`config.mk`:
```
export PLATFORM = asap7
export DESIGN_NAME = con_dump_ctrl
export DESIGN_NICKNAME = d
export VERILOG_FILES = /design/src/rtl/con_dump_ctrl.sv
export SDC_FILE = /design/constraint.sdc
export NUM_CORES = 1
export LEC_CHECK = 0
export ABC_AREA = 1
export ABC_CLOCK_PERIOD_IN_PS = 400
export BUFFER_PORTS_ARGS = -buffer_cell BUFx2_ASAP7_75t_R
export CAP_MARGIN = 30
export CORE_MARGIN = 1.2
export CORE_UTILIZATION = 54
export CORNER = TC
export CTS_CLUSTER_SIZE = 10
export DETAILED_ROUTE_END_ITERATION = 10
export GPL_ROUTABILITY_DRIVEN = 0
export HOLD_SLACK_MARGIN = 15.0
export PLACE_DENSITY = 0.79
export SETUP_SLACK_MARGIN = 5.0
export SYNTH_ARGS = -nofsm -noshare
export SYNTH_HDL_FRONTEND = slang
export SYNTH_SLANG_ARGS = --single-unit
```
`constraint.sdc`:
```
# times in ps, capacitances in fF
create_clock -name CLK -period 400 [get_ports CLK]
set_input_delay 20 -clock CLK [delete_from_list [all_inputs] [get_ports CLK]]
set_output_delay 20 -clock CLK [all_outputs]
set_load 0.5 [all_outputs]
```
`src/rtl/con_dump_ctrl.sv`:
```
// con_dump_ctrl
//
// Post-run memory dump controller for the core's console port. While the
// program runs it counts cycles, tracks the highest data-memory word address
// stored to, and watches the fetched instruction. Once the instruction has
// stayed unchanged for IDLE_CYCLES cycles, or a manual dump request arrives,
// it sweeps data memory from word 0 up to that highest address. It streams
// each word to a downstream consumer over a valid/ready handshake.
//
// Ports:
//   CLK, nrst           clock, asynchronous active-low reset
//   inst                instruction currently in fetch
//   st_valid, st_addr   store in execute and its word address
//   dump_req            manual end-of-program request (honoured only in RUN)
//   con_addr, con_out   console read address / data (data one cycle later)
//   dout, dout_addr     dumped word and its address
//   dout_valid/ready    handshake; dout_last marks the final word
//   busy, done          scan in progress / dump complete (sticky)
//   run_cycles          program cycles excluding the idle-detect window
//   max_addr            highest stored word address seen during RUN
module con_dump_ctrl #(
    parameter int IDLE_CYCLES = 50,
    parameter int ADDR_W      = 10,
    parameter int DATA_W      = 32
) (
    input  logic              CLK,
    input  logic              nrst,
    input  logic [31:0]       inst,
    input  logic              st_valid,
    input  logic [ADDR_W-1:0] st_addr,
    input  logic              dump_req,
    output logic [ADDR_W-1:0] con_addr,
    input  logic [DATA_W-1:0] con_out,
    output logic [DATA_W-1:0] dout,
    output logic [ADDR_W-1:0] dout_addr,
    output logic              dout_valid,
    input  logic              dout_ready,
    output logic              dout_last,
    output logic              busy,
    output logic              done,
    output logic [31:0]       run_cycles,
    output logic [ADDR_W-1:0] max_addr
);

    typedef enum logic [2:0] {
        S_RUN,
        S_ISSUE,
        S_WAIT,
        S_OUT,
        S_FINISH
    } state_e;

    localparam logic [32:0] IDLE_LEN  = 33'(IDLE_CYCLES);
    localparam logic [31:0] IDLE_LAST = 32'(IDLE_CYCLES - 1);

    state_e            state_q, state_d;
    logic [31:0]       last_inst_q, last_inst_d;
    logic [31:0]       idle_cnt_q, idle_cnt_d;
    logic [31:0]       cyc_cnt_q, cyc_cnt_d;
    logic [31:0]       run_cycles_q, run_cycles_d;
    logic [ADDR_W-1:0] max_addr_q, max_addr_d;
    logic [ADDR_W-1:0] ptr_q, ptr_d;
    logic [ADDR_W-1:0] dout_addr_q, dout_addr_d;
    logic [DATA_W-1:0] dout_q, dout_d;
    logic              dout_last_q, dout_last_d;

    logic              inst_same;
    logic              idle_hit;
    logic [32:0]       cyc_plus1;

    // Saturating subtraction: a run shorter than the subtracted window reads 0.
    function automatic logic [31:0] sat_sub(input logic [32:0] a, input logic [32:0] b);
        logic [32:0] diff;
        diff = a - b;
        if (a < b) begin
            return 32'd0;
        end
        return diff[31:0];
    endfunction

    always_comb begin
        state_d      = state_q;
        last_inst_d  = last_inst_q;
        idle_cnt_d   = idle_cnt_q;
        cyc_cnt_d    = cyc_cnt_q;
        run_cycles_d = run_cycles_q;
        max_addr_d   = max_addr_q;
        ptr_d        = ptr_q;
        dout_addr_d  = dout_addr_q;
        dout_d       = dout_q;
        dout_last_d  = dout_last_q;

        con_addr     = '0;
        dout_valid   = 1'b0;
        busy         = 1'b0;
        done         = 1'b0;

        inst_same    = (inst == last_inst_q);
        // idle_cnt counts repeats already seen; this cycle is repeat number
        // IDLE_CYCLES when the count has reached IDLE_CYCLES-1.
        idle_hit     = inst_same && (idle_cnt_q == IDLE_LAST);
        cyc_plus1    = {1'b0, cyc_cnt_q} + 33'd1;

        case (state_q)
            S_RUN: begin
                last_inst_d = inst;
                idle_cnt_d  = inst_same ? (idle_cnt_q + 32'd1) : 32'd0;
                cyc_cnt_d   = cyc_cnt_q + 32'd1;
                // A store in the exit cycle still counts.
                if (st_valid && (st_addr > max_addr_q)) begin
                    max_addr_d = st_addr;
                end
                if (idle_hit) begin
                    // The idle window itself is not program time.
                    run_cycles_d = sat_sub(cyc_plus1, IDLE_LEN);
                    ptr_d        = '0;
                    state_d      = S_ISSUE;
                end else if (dump_req) begin
                    run_cycles_d = cyc_plus1[31:0];
                    ptr_d        = '0;
                    state_d      = S_ISSUE;
                end
            end

            S_ISSUE: begin
                busy     = 1'b1;
                con_addr = ptr_q;
                state_d  = S_WAIT;
            end

            S_WAIT: begin
                // con_out now holds the word addressed during ISSUE.
                busy        = 1'b1;
                con_addr    = ptr_q;
                dout_d      = con_out;
                dout_addr_d = ptr_q;
                dout_last_d = (ptr_q == max_addr_q);
                state_d     = S_OUT;
            end

            S_OUT: begin
                busy       = 1'b1;
                con_addr   = ptr_q;
                dout_valid = 1'b1;
                if (dout_ready) begin
                    if (dout_last_q) begin
                        state_d = S_FINISH;
                    end else begin
                        ptr_d   = ptr_q + 1'b1;
                        state_d = S_ISSUE;
                    end
                end
            end

            S_FINISH: begin
                done = 1'b1;
            end

            default: begin
                state_d = S_RUN;
            end
        endcase
    end

    always_ff @(posedge CLK or negedge nrst) begin
        if (!nrst) begin
            state_q      <= S_RUN;
            last_inst_q  <= '0;
            idle_cnt_q   <= '0;
            cyc_cnt_q    <= '0;
            run_cycles_q <= '0;
            max_addr_q   <= '0;
            ptr_q        <= '0;
            dout_addr_q  <= '0;
            dout_q       <= '0;
            dout_last_q  <= 1'b0;
        end else begin
            state_q      <= state_d;
            last_inst_q  <= last_inst_d;
            idle_cnt_q   <= idle_cnt_d;
            cyc_cnt_q    <= cyc_cnt_d;
            run_cycles_q <= run_cycles_d;
            max_addr_q   <= max_addr_d;
            ptr_q        <= ptr_d;
            dout_addr_q  <= dout_addr_d;
            dout_q       <= dout_d;
            dout_last_q  <= dout_last_d;
        end
    end

    assign dout       = dout_q;
    assign dout_addr  = dout_addr_q;
    assign dout_last  = dout_last_q;
    assign run_cycles = run_cycles_q;
    assign max_addr   = max_addr_q;

endmodule

```
; ---- Yosys cells after proc, flatten, opt, wreduce, memory -nomap -nowiden
; Cells that the tools add are included.
[op_classes]
addsub = 5
multipliers = 0
n_div = 0
magnitude_cmp = 2
n_eq_ne = 10
n_shift = 0
mux = 22
bitwise_logic = 1
reduce_logical = 10
[ops]
columns = op, n
row1 = two-way mux 32 bit, 5
row2 = adder 32 x 1 -> 32 bit (second input constant), 2
row3 = two-way mux 10 bit, 5
row4 = adder 32 x 1 -> 33 bit (second input constant), 1
row5 = less-than comparator 33 x 6 -> 1 bit (second input constant), 1
row6 = == test 32 bit, 1
row7 = == test 32 x 6 -> 1 bit (second input constant), 1
row8 = subtractor 32 x 6 -> 32 bit (second input constant), 1
row9 = one-hot mux 10 bit (2 select lines), 1
row10 = one-hot mux 3 bit (5 select lines), 1
row11 = two-way mux 3 bit, 4
row12 = adder 10 x 1 -> 10 bit (second input constant), 1
row13 = == test 10 bit, 1
row14 = greater-than comparator 10 bit, 1
row15 = == test 3 x 2 -> 1 bit (second input constant), 2
row16 = two-way mux 1 bit, 6
row17 = != test 2 bit (second input constant), 2
row18 = AND reduction 2 bit, 2
row19 = AND reduction 4 bit, 1
row20 = nonzero test 2 bit, 2
row21 = == test 3 x 1 -> 1 bit (second input constant), 1
row22 = == test 3 bit (second input constant), 1
row23 = logical NOT 3 bit, 1
row24 = != test 3 bit (second input constant), 1
row25 = 4 further kinds, 5
[word_totals]
regBits = 194
latchBits = 0
ram_bits = 0
mem_bits_ro = 0
inputBits = 79
output_inout_bits = 98
mem_count = 0

; ---- Logic depth before layout (Yosys ltp)
; Gate-level depths: netlist (run 1).
[logic_depth]
ltp_word = 7
ltp_mapped = 16

; ---- Worst setup path before layout (run 1)
; No wires, ideal clock.
[synth_path]
path_type = flip-flop to flip-flop
start = register cyc_cnt_q[1]
end = register run_cycles_q[19] (netlist: run_cycles[19])
setup_time_ps = 26.8
arrival_time_ps = 435.4
required_ps = 373.2
setup_slack_ps = -62.2
stages_incl_launch_ff = 14
path_buffers = 1
period_less_slack_ps = 462.2
cell_sequence = DFFASRHQNx1 NOR2x2 NAND2x2 NOR2x2 NAND2x2 XNOR2x2 NAND2x1 NOR2x1 NAND2x2 NOR3x2 AOI21x1 INVx5 BUFx12f OAI22x1
[synth_via]
elab_chain_cells = 7
elab_cells_between_ends = 9
cone_classes = 2 x add/sub / 1 x order compare / 6 x mux
[synth_lines]
columns = item, line_no
row1 = start: declaration, 59  ; logic [31:0] cyc_cnt_q, cyc_cnt_d;
row2 = start signal: assignment, 181  ; cyc_cnt_q <= cyc_cnt_d;
row3 = adder 32 x 1 -> 33 bit *, 102  ; cyc_plus1 = {1'b0, cyc_cnt_q} + 33'd1;
row4 = less-than comparator 33 x 6 -> 1 bit, 75  ; if (a < b) begin
row5 = two-way mux 1 bit, 75
row6 = two-way mux 1 bit, 113  ; if (idle_hit) begin
row7 = two-way mux 1 bit, 104  ; case (state_q)
row8 = two-way mux 32 bit, 78  ; return diff[31:0];
row9 = two-way mux 32 bit *, 113
row10 = end signal: assignment, 182  ; run_cycles_q <= run_cycles_d;
row11 = end: declaration, 60  ; logic [31:0] run_cycles_q, run_cycles_d;
; Every way passes the cells marked *; elsewhere a longest branch is shown, timed or not. The select of a mux whose other input is x is not followed.
; A chain may end at the register's enable or synchronous reset.

; ---- Worst setup path after layout (run 1)
[layout_path]
start = register cyc_cnt_q[14]
end = register run_cycles_q[6] (netlist: run_cycles[6])
[layout_via]
elab_chain_cells = 7
[layout_lines]
columns = item, line_no
row1 = adder 32 x 1 -> 33 bit, 102
row2 = less-than comparator 33 x 6 -> 1 bit, 75
row3 = two-way mux 1 bit, 75
row4 = two-way mux 1 bit, 113
row5 = two-way mux 1 bit, 104
row6 = two-way mux 32 bit, 78
row7 = two-way mux 32 bit, 113
; Every way passes these cells. The select of a mux whose other input is x is not followed.

==> metrics, run 1 <==
maximum buffer depth of the clock tree=2; CTS tree=done; top-count cell post-synth=NOR2x1_ASAP7_75t_R; final routed wire length divided by cell count=between 1.5 and 2 microns; fraction of final layout cells with drive strength greater than 1=around 39%; number of DRC violations after detailed routing=0; critical path required time=466 ps; starting utilization of the core area=between 50% and 60%; area share of the largest cell type after synthesis=a little under two fifths; Via Count=16301; Root Driver=BUFx4_ASAP7_75t_R; post-synthesis sequential area ratio=a little under two fifths; number of vias per cell=~6.5; placed inst area=233 sq um; number of failing setup endpoints in the final timing report=30; worst-path cell with the longest stage delay=DFFASRHQNx1_ASAP7_75t_R; Slew @ Worst Pin=192 ps; Clock H-tree levels=4; total global-route track usage=between 10% and 20%; Final min period=414 ps; Area contributors post-synth=DFFASRHQNx1_ASAP7_75t_R 37%, NOR2x1_ASAP7_75t_R 13%, NAND2x1_ASAP7_75t_R 8.2%, XOR2x2_ASAP7_75t_R 5.5%, AO21x1_ASAP7_75t_R 5.4%; Min-Delay Path Class=in -> reg; critical path data arrival time=480 ps; worst reg-to-reg setup slack=-14 ps; result of the run=finished with violations; worst rel slew slack=about two fifths; WL M2=roughly 1600 microns; worst slack at placement=-6.07 ps; area of the die=467 sq um; startpoint kind of the worst setup timing path=flip-flop; violations in the final reports=negative setup slack; final global-route overflow total=0; Distinct cells, synth=40; number of buffers added on ports=176; classification of the worst setup path=reg -> reg; delay contributed by the slowest stage of the critical path=between 70 and 80 ps; I/O pin count=177; Fmax=between 2 and 2.5 GHz; leakage power=between 0.2 and 0.25 uW; number of max-cap violations=0; Async S/R FF share, synth=100%; global-route wire length before repair=about 8000 microns; Die X-Extent=between 20 and 25 microns; syn avg cell area=around 0.13 sq um; TritonCTS Buffers=17; Final Max Slew Viols=0; setup slack of the critical path after layout=-14.3 ps; Routed WL=about 5000 microns; cell with the most instances on the worst path=NAND2x1_ASAP7_75t_R; count of antenna-violating nets left after detailed routing=0; vertical die dimension=around 22 microns; Starting DRT DRC Count=roughly 330; maximum resistive drop on vdd=0.00709 V; Bufs and invs on worst path=3; most numerous cell types in the synthesized netlist=297 x NOR2x1_ASAP7_75t_R, 210 x INVx1_ASAP7_75t_R, 194 x DFFASRHQNx1_ASAP7_75t_R; growth of design area from synthesis to finish=33.9%; antenna diode count=0; delay-heaviest family, CP=simple AND/OR/NAND/NOR gates; Syn Std Cell Area=around 200 sq um; setup repair after global routing missed its margin=yes; first-pass iteration count of the detailed router=4; power density over the cells=just under 10000 mW/mm^2; core area=between 300 and 400 sq um; number of warnings reported in the yosys synthesis log=1; total M3 wirelength after detailed routing=roughly 2700 microns; sequence of cells on the critical path=NOR2x1, NAND2x1, NOR2x2, NAND3x1, BUFx3, NAND2x1, NAND2x2, OR2x2, NOR3x2, AOI21x1, INVx5, BUFx6f, OAI22x1; clock transition time at the flip-flop clock pins of the worst setup and hold paths=slightly above 20 ps; gate count after technology mapping=about 1500; standard-cell row count=70; cell area after layout=267 sq um; final hold violation count=0; total clock sinks=194; number of nets in the layout=2432; maximum fanout count along the critical path=6; half-perimeter wire length of the detailed placement result=3350 microns; #FFs+latches synth=194; Tcrit/Tclk final=104%; clock tree skew after final layout=around 7 ps; vias in the first global route=around 16000; largest net degree at the start of global routing=77; Clk Latency, worst-skew pair=between 90 and 100 ps; cell type with the highest aggregate area in the netlist=DFFASRHQNx1_ASAP7_75t_R; M4 routed WL=approximately 480 microns; Synth Flop Type=DFFASRHQNx1_ASAP7_75t_R; Worst Setup End Kind=flip-flop
flip-flops by register name (all words and copies together), names as in the netlist:
signal       cells
state_q          3
dout_addr       10
last_inst_q     32
dout_last        1
max_addr        10
dout            32
ptr_q           10
run_cycles      32
cyc_cnt_q       32
idle_cnt_q      32
placed cells by master, fill, tap and decap left out, drive strengths merged:
cell type / count
AND2: 44
AND3: 52
AND4: 8
AND5: 1
AO21: 122
AO22: 3
AO31: 1
AO32: 1
AOI21: 25
AOI211: 3
AOI22: 5
BUF: 682
CKINVDC: 3
DFFASRHQN: 194
INV: 223
MAJ: 1
NAND2: 200
NAND3: 40
NOR2: 305
NOR3: 18
OA21: 17
OA211: 1
OA22: 1
OAI21: 47
OAI22: 29
OR2: 7
OR3: 11
OR4: 15
OR5: 2
TIEHI: 194
XNOR2: 43
XOR2: 68
worst min-delay path, stage by stage:
cell and delay (ps):
BUFx2_ASAP7_75t_R 15, BUFx2_ASAP7_75t_R 18, BUFx2_ASAP7_75t_R 17, BUFx2_ASAP7_75t_R 17, AO21x1_ASAP7_75t_R 19, BUFx2_ASAP7_75t_R 18
cell type report:
| type | count | area, sq um |
|---|---|---|
| Clock buffer | 19 | 3.51 |
| Clock inverter | 13 | 2.06 |
| Fill cell | 1683 | 95.3 |
| Inverter | 213 | 9.49 |
| Multi-Input combinational cell | 1070 | 114 |
| Sequential cell | 194 | 73.5 |
| Tap cell | 140 | 4.08 |
| Tie cell | 194 | 8.49 |
| Timing Repair Buffer | 663 | 51.9 |
layer usage:
metal / global-route usage (%) / part of all wire (%) / vias to the layer above
M5: 2.47 / 2.9 / 0
M1: - / - / 6263
M7: 0 / 0 / -
M6: 0 / 0 / 0
M4: 2.58 / 9.6 / 157
M3: 30.0 / 55 / 1064
M2: 27.3 / 33 / 8817
power breakdown:
part | switching, uW | total [uW] | internal, uW
registers | 153 | 796 | 643
clock network | 242 | 444 | 202
logic | 647 | 1340 | 691
kinds of logic (layout without fill, tap and decap cells):
logic type / count (synthesis) / after routing / synth area share [%]
AOI/OAI and AO/OA: 255 / 255 / 13.7
xor gates and xnor gates: 111 / 111 / 8.93
adders and majority gates: 1 / 1 / 0.0658
buffers and inverters: 255 / 908 / 6.49
DFF: 194 / 194 / 36.9
other: 1 / 194 / 0.0219
and+or+nand+nor: 703 / 703 / 33.9
stage by stage:
step / cells / hold WS, ps / power (uW) / util [%] / setup TNS [ps]
detailed placement: 2106 / 34.0 / 1920 / 64.2 / -58.8
global placement: 2106 / 33.5 / 1900 / 64.2 / 0
finish: 2506 / 19.3 / 2580 / 73.7 / -274
CTS: 2492 / 15.0 / 2540 / 73.2 / -2.57
global route: 2506 / 16.1 / 2660 / 73.7 / -527
floorplan: 1713 / -1.16 / 1670 / - / -1260
path summary, 6_finish.rpt:
check,startpoint,to,depth (start not counted)
worst max-delay path,cyc_cnt_q[14],run_cycles[6],13
worst min-delay path,con_out[12],dout[12],6
worst max register to register,cyc_cnt_q[14],run_cycles[6],13
worst min register to register,run_cycles[10],run_cycles[10],1
max in group asynchronous,nrst,idle_cnt_q[15],6
min in group asynchronous,nrst,dout[27],6
timing repair:
item                                    4_1_cts  5_1_grt
hold buffers                                337        0
endpoints found under the setup margin       30       32
pin swaps                                    20       25
setup buffers                                17       14
gates cloned                                  0        0
hold endpoints to repair                    178        0
Power figures use the tool's default switching activity.
==> run 2: changes to the inputs <==
--- a/config.mk
+++ b/config.mk
@@ -6,17 +6,17 @@
 export NUM_CORES = 1
 export LEC_CHECK = 0
 export ABC_AREA = 1
-export ABC_CLOCK_PERIOD_IN_PS = 400
+export ABC_CLOCK_PERIOD_IN_PS = 490
 export BUFFER_PORTS_ARGS = -buffer_cell BUFx2_ASAP7_75t_R
 export CAP_MARGIN = 30
 export CORE_MARGIN = 1.2
-export CORE_UTILIZATION = 54
+export CORE_UTILIZATION = 60
 export CORNER = TC
 export CTS_CLUSTER_SIZE = 10
 export DETAILED_ROUTE_END_ITERATION = 10
 export GPL_ROUTABILITY_DRIVEN = 0
 export HOLD_SLACK_MARGIN = 15.0
-export PLACE_DENSITY = 0.79
+export PLACE_DENSITY = 0.83
 export SETUP_SLACK_MARGIN = 5.0
 export SYNTH_ARGS = -nofsm -noshare
 export SYNTH_HDL_FRONTEND = slang
==> constraint.sdc (replaced) <==
# times in ps, capacitances in fF
create_clock -name CLK -period 490 [get_ports CLK]
set_input_delay 24.5 -clock CLK [delete_from_list [all_inputs] [get_ports CLK]]
set_output_delay 24.5 -clock CLK [all_outputs]
set_load 0.5 [all_outputs]
==> run 2 against run 1 <==
The flow now finishes without violations. Clock skew up 1.1 ps. Die area down 8.9%. Sequential power down 18%. Sequential cell count unchanged. Final cell count down 6.1%. Clock-buffer cell count down 1. Sequential share of layout area up 1.4 points. Register-to-register slack better by 35 ps. Combinational power down 21%. Non-clock buffer count down 147. Largest cell class unchanged.
==> metrics, run 2 (synthesis gave the netlist of run 1 again) <==
result of the run=completed; instance count on the critical path=13; vertical die dimension=about 21 microns; Final min period=between 400 and 500 ps; fraction of final layout cells with drive strength greater than 1=around a third; area of the die=about 430 sq um; first-pass iteration count of the detailed router=4; power density over the cells=slightly above 8000 mW/mm^2; delay-heaviest family, CP=simple AND/OR/NAND/NOR gates; TritonCTS Buffers=17; Final Max Slew Viols=0; Clk Latency, worst-skew pair=just over 90 ps; startpoint kind of the worst setup timing path=flip-flop; classification of the worst setup path=reg -> reg; maximum fanout count along the critical path=9; largest net degree at the start of global routing=85; number of max-cap violations=0; Die X-Extent=approximately 21 microns; Tcrit/Tclk final=between 90% and 100%; sequence of cells on the critical path=NOR2x1, NAND2x1, NOR2x1, NAND2x2, XNOR2x2, NAND2x1, NOR2x1, NAND2x2, NOR3x2, AOI21x1, INVx4, BUFx6f, OAI22x1; core area=between 300 and 400 sq um; critical path data arrival time=533 ps; number of vias per cell=just under 7; Slew @ Worst Pin=224 ps; commonest cells after routing, fill and taps aside=484 x BUFx2_ASAP7_75t_R, 297 x NOR2x1_ASAP7_75t_R, 210 x INVx1_ASAP7_75t_R, 194 x DFFASRHQNx1_ASAP7_75t_R, 194 x TIEHIx1_ASAP7_75t_R; number of nets in the layout=2286; vias in the first global route=15027; global-route wire length before repair=approximately 7600 microns; Root Driver=BUFx4_ASAP7_75t_R; worst reg-to-reg setup slack=between 20 and 25 ps; Clock H-tree levels=4; worst rel slew slack=30.0%; startpoint of the most critical register-to-register path=cyc_cnt_q[7]; total clock sinks=194; leading cell type in the layout, fill and taps excluded=BUFx2_ASAP7_75t_R; final hold violation count=0; Starting DRT DRC Count=340; worst reg-to-reg path cell count=13; I/O pin count=between 150 and 200; utilization of the core after routing=78.5%; half-perimeter wire length of the detailed placement result=just over 3000 microns; critical path required time=around 550 ps; number of failing setup endpoints in the final timing report=0; maximum resistive drop on vdd=0.00424 V; clock transition time at the flip-flop clock pins of the worst setup and hold paths=a little over 20 ps; CTS tree=done; cell with the most instances on the worst path=NOR2x1_ASAP7_75t_R; Final Total Pwr=around 2100 uW; placed inst area=around 220 sq um; Total Negative Setup Slacks=0 ps; final global-route overflow total=0; total global-route track usage=~14%; Worst Setup End Kind=flip-flop; Bufs and invs on worst path=2; growth of design area from synthesis to finish=27.3%; antenna diode count=0; final routed wire length divided by cell count=around 2.1 microns; leakage power=0.195 uW; Min-Delay Path Class=in -> async; setup repair after global routing missed its margin=no; standard-cell row count=66; Routed WL=just under 5000 microns; maximum buffer depth of the clock tree=2; count of antenna-violating nets left after detailed routing=0; cell area after layout=254 sq um; worst-path cell with the longest stage delay=DFFASRHQNx1_ASAP7_75t_R; number of DRC violations after detailed routing=0; Via Count=16209; Fmax=between 2 and 2.5 GHz; delay contributed by the slowest stage of the critical path=81 ps; clock tree skew after final layout=7.97 ps; filler instances=1424; number of buffers added on ports=between 150 and 200; starting utilization of the core area=61.7%; endpoint of the worst register-to-register path=run_cycles[16]
## run 2: cell types whose count changed in the layout (fill, tap and decap cells not counted), moves of 8 or more
cell	previous run	this run
BUFx3_ASAP7_75t_R	135	23
BUFx2_ASAP7_75t_R	513	484
NAND2x1_ASAP7_75t_R	177	186
NAND2x2_ASAP7_75t_R	23	14
NOR2x1_ASAP7_75t_R	289	297
NOR2x2_ASAP7_75t_R	16	8
## run 2: what timing repair did
item,in CTS,in global routing
setup endpoints to repair,0,28
hold buffers,310,0
setup buffers,0,7
endpoints found under the hold margin,171,0
## run 2: final cells by class
| cell class | instances | area (sq um) | share of cell area, % |
|---|---|---|---|
| multi-input cells | 1070 | 113 | 44.5 |
| flip-flops and latches | 194 | 73.5 | 29.0 |
| repair buffers | 516 | 38.6 | 15.2 |
| inverters | 213 | 9.40 | 3.70 |
| tie cells | 194 | 8.49 | 3.34 |
| well taps | 132 | 3.85 | 1.52 |
| clock buffers | 18 | 3.57 | 1.41 |
| clock inverters | 14 | 3.46 | 1.36 |
| repair inverters | 1 | 0.0875 | 0.0345 |
## run 2: routing by layer
metal  vias to the layer above  track usage [%]  wire length, microns
M1                        5971                -                     -
M2                        8859             29.0                  1560
M3                        1198             30.8                  2640
M4                         179             3.11                   505
M5                           2             3.15                   165
M6                           0                0                     0
M7                           -                0                     0
## run 2: worst reg2reg max path: stages (launching register included)
cell	delay, ps
DFFASRHQNx1_ASAP7_75t_R	81
NOR2x1_ASAP7_75t_R	30
NAND2x1_ASAP7_75t_R	30
NOR2x1_ASAP7_75t_R	29
NAND2x2_ASAP7_75t_R	25
XNOR2x2_ASAP7_75t_R	51
NAND2x1_ASAP7_75t_R	25
NOR2x1_ASAP7_75t_R	23
NAND2x2_ASAP7_75t_R	28
NOR3x2_ASAP7_75t_R	26
AOI21x1_ASAP7_75t_R	39
INVx4_ASAP7_75t_R	15
BUFx6f_ASAP7_75t_R	26
OAI22x1_ASAP7_75t_R	17
## run 2: worst max-delay path by stage
| stage | startpoint | endpoint |
|---|---|---|
| final | cyc_cnt_q[7] | run_cycles[16] |
| after global routing | cyc_cnt_q[7] | run_cycles[16] |
| after CTS | cyc_cnt_q[2] | run_cycles[6] |
| after detailed placement | cyc_cnt_q[2] | run_cycles[0] |
| after global placement | cyc_cnt_q[2] | run_cycles[3] |
| after floorplan | cyc_cnt_q[1] | run_cycles[19] |
## run 2: per-stage QoR
stage / std cells / worst slack, ps / hold WS (ps)
floorplan: 1713 / 27.8 / 3.34
global placement: 2002 / 20.9 / 49.2
detailed placement: 2002 / 12.6 / 49.3
CTS: 2344 / 11.5 / 17.1
global route: 2352 / 8.06 / 16.5
finish: 2352 / 20.3 / 18.8
## run 2: report_power, final
group	internal (uW)	total, uW	switching, uW
clock network	176	388	212
registers	525	652	127
logic	529	1060	527
total	1230	2100	866
==> run 3: changes to the inputs <==
--- a/config.mk
+++ b/config.mk
@@ -9,7 +9,7 @@
 export ABC_CLOCK_PERIOD_IN_PS = 490
 export BUFFER_PORTS_ARGS = -buffer_cell BUFx2_ASAP7_75t_R
 export CAP_MARGIN = 30
-export CORE_MARGIN = 1.2
+export CORE_MARGIN = 1
 export CORE_UTILIZATION = 60
 export CORNER = TC
 export CTS_CLUSTER_SIZE = 10
==> run 3 against run 2 <==
First-iteration DRC count shrank 12%. Register-to-register slack improved by 3 ps. Via count shrank 2.4%. Clock power is 3% lower. Maximum frequency rose by 0.72%. Critical path type unchanged.
==> metrics, run 3 (synthesis gave the netlist of run 1 again) <==
critical path data arrival time=530 ps; maximum fanout count along the critical path=14; Root Driver=BUFx4_ASAP7_75t_R; Worst Setup End Kind=flip-flop; utilization of the core after routing=between 70% and 80%; half-perimeter wire length of the detailed placement result=roughly 3100 microns; worst-path cell with the longest stage delay=DFFASRHQNx1_ASAP7_75t_R; leading cell type in the layout, fill and taps excluded=BUFx2_ASAP7_75t_R; Die X-Extent=between 20 and 25 microns; Post-Layout Cell Count=2344; Final Max Slew Viols=0; cell with the most instances on the worst path=NOR2x1_ASAP7_75t_R; worst rel slew slack=~33%; final global-route overflow total=0; TritonCTS Buffers=17; CTS tree=done; Total Negative Setup Slacks=0 ps; Clk Latency, worst-skew pair=about 91 ps; fraction of final layout cells with drive strength greater than 1=33.8%; I/O pin count=177; Clock H-tree levels=4; Final min period=466 ps; Final Total Pwr=2070 uW; Min-Delay Path Class=in -> reg; final hold violation count=0; clock tree skew after final layout=9.12 ps; vias in the first global route=between 10000 and 15000; startpoint kind of the worst setup timing path=flip-flop; number of placed instances, taps included=between 1500 and 2000; maximum resistive drop on vdd=about 0.0042 V; filler instances=1459; growth of design area from synthesis to finish=26.4%; first-pass iteration count of the detailed router=4; total M3 wirelength after detailed routing=around 2600 microns; delay contributed by the slowest stage of the critical path=around 78 ps; delay-heaviest family, CP=simple AND/OR/NAND/NOR gates; Tcrit/Tclk final=95.2%; number of buffers added on ports=176; total clock sinks=roughly 190; classification of the worst setup path=reg -> reg; number of DRC violations after detailed routing=0; Slew @ Worst Pin=~210 ps; global-route wire length before repair=about 7500 microns; result of the run=completed; power density over the cells=8230 mW/mm^2; number of failing setup endpoints in the final timing report=0; standard-cell row count=67; starting utilization of the core area=60.6%; count of antenna-violating nets left after detailed routing=0; largest net degree at the start of global routing=98; sequence of cells on the critical path=NOR2x1, NAND2x1, NOR2x1, NAND2x2, XNOR2x2, NAND2x1, NOR2x1, NAND2x2, NOR3x2, AOI21x1, BUFx6f, INVx5, OAI22x1; Routed WL=~4800 microns; final routed wire length divided by cell count=just over 2 microns; WL M2=about 1500 microns; Bufs and invs on worst path=2; maximum buffer depth of the clock tree=2; area of the die=409 sq um; number of max-cap violations=0; critical path required time=553 ps; commonest cells after routing, fill and taps aside=486 x BUFx2_ASAP7_75t_R, 297 x NOR2x1_ASAP7_75t_R, 210 x INVx1_ASAP7_75t_R, 194 x DFFASRHQNx1_ASAP7_75t_R, 194 x TIEHIx1_ASAP7_75t_R; antenna diode count=0; Starting DRT DRC Count=about 300; core area=~330 sq um; M4 routed WL=between 400 and 500 microns; leakage power=0.193 uW; Via Count=about 16000; vertical die dimension=a little over 20 microns; clock transition time at the flip-flop clock pins of the worst setup and hold paths=~24 ps; setup repair after global routing missed its margin=no; total global-route track usage=14.2%; number of vias per cell=about 6.8; number of nets in the layout=roughly 2300; Fmax=about 2.1 GHz
## run 3: worst paths after layout
path	depth (start not counted)	to	startpoint	slack, ps
min	6	dout[30]	con_out[30]	21
max in group asynchronous	6	idle_cnt_q[10]	nrst	382
min reg2reg	1	run_cycles[7]	run_cycles[7]	57
max reg2reg	13	run_cycles[4]	cyc_cnt_q[9]	24
min in group asynchronous	6	dout[8]	nrst	24
max	13	run_cycles[4]	cyc_cnt_q[9]	24
## run 3: report_power, final
group / total (uW) / switching (uW) / internal, uW
registers: 652 / 127 / 525
clock network: 376 / 209 / 167
logic: 1050 / 523 / 523
## run 3: layer usage
| layer | vias up | share of wire, % | GRT usage [%] |
|---|---|---|---|
| M1 | 5951 | - | - |
| M3 | 1155 | 55 | 32.4 |
| M2 | 8556 | 32 | 30.0 |
| M5 | 0 | 3.5 | 3.26 |
| M6 | 0 | 0 | 0 |
| M7 | - | 0 | 0 |
| M4 | 166 | 9.9 | 2.65 |
## run 3: final cells by class
class                           count  area [sq um]  share of cell area [%]
Clock inverter                     14          2.65                    1.05
Sequential cell                   194          73.5                    29.2
Tap cell                          134          3.91                    1.55
Timing Repair Buffer              506          37.7                    15.0
Timing Repair inverter              1        0.0875                  0.0347
Clock buffer                       18          3.44                    1.36
Tie cell                          194          8.49                    3.37
Multi-Input combinational cell   1070           113                    44.8
Inverter                          213          9.40                    3.73
## run 3: worst reg2reg max path, delay by kind of cell, from the launching register on
| kind | cells | stage delay (ps) |
|---|---|---|
| flip-flops | 1 | 78 |
| AND/OR/NAND/NOR | 8 | 229 |
| XOR/XNOR | 1 | 50 |
| buffers and inverters | 2 | 40 |
| AO/OA/AOI/OAI | 2 | 46 |
## run 3: metrics by stage
stage / setup slack [ps] / hold slack, ps / area (sq um)
2_1_floorplan: 27.8 / 3.34 / 208
3_5_place_dp: 11.9 / 42.7 / 223
3_3_place_gp: 19.5 / 42.1 / 223
5_1_grt: 6.92 / 16.7 / 252
6_report: 23.7 / 20.8 / 252
4_1_cts: 9.01 / 16.0 / 252
## run 3: timing repair
action | in CTS | in global routing
setup buffers | 0 | 2
hold buffers | 309 | 2
endpoints found under the hold margin | 160 | 2
setup endpoints to repair | 0 | 28
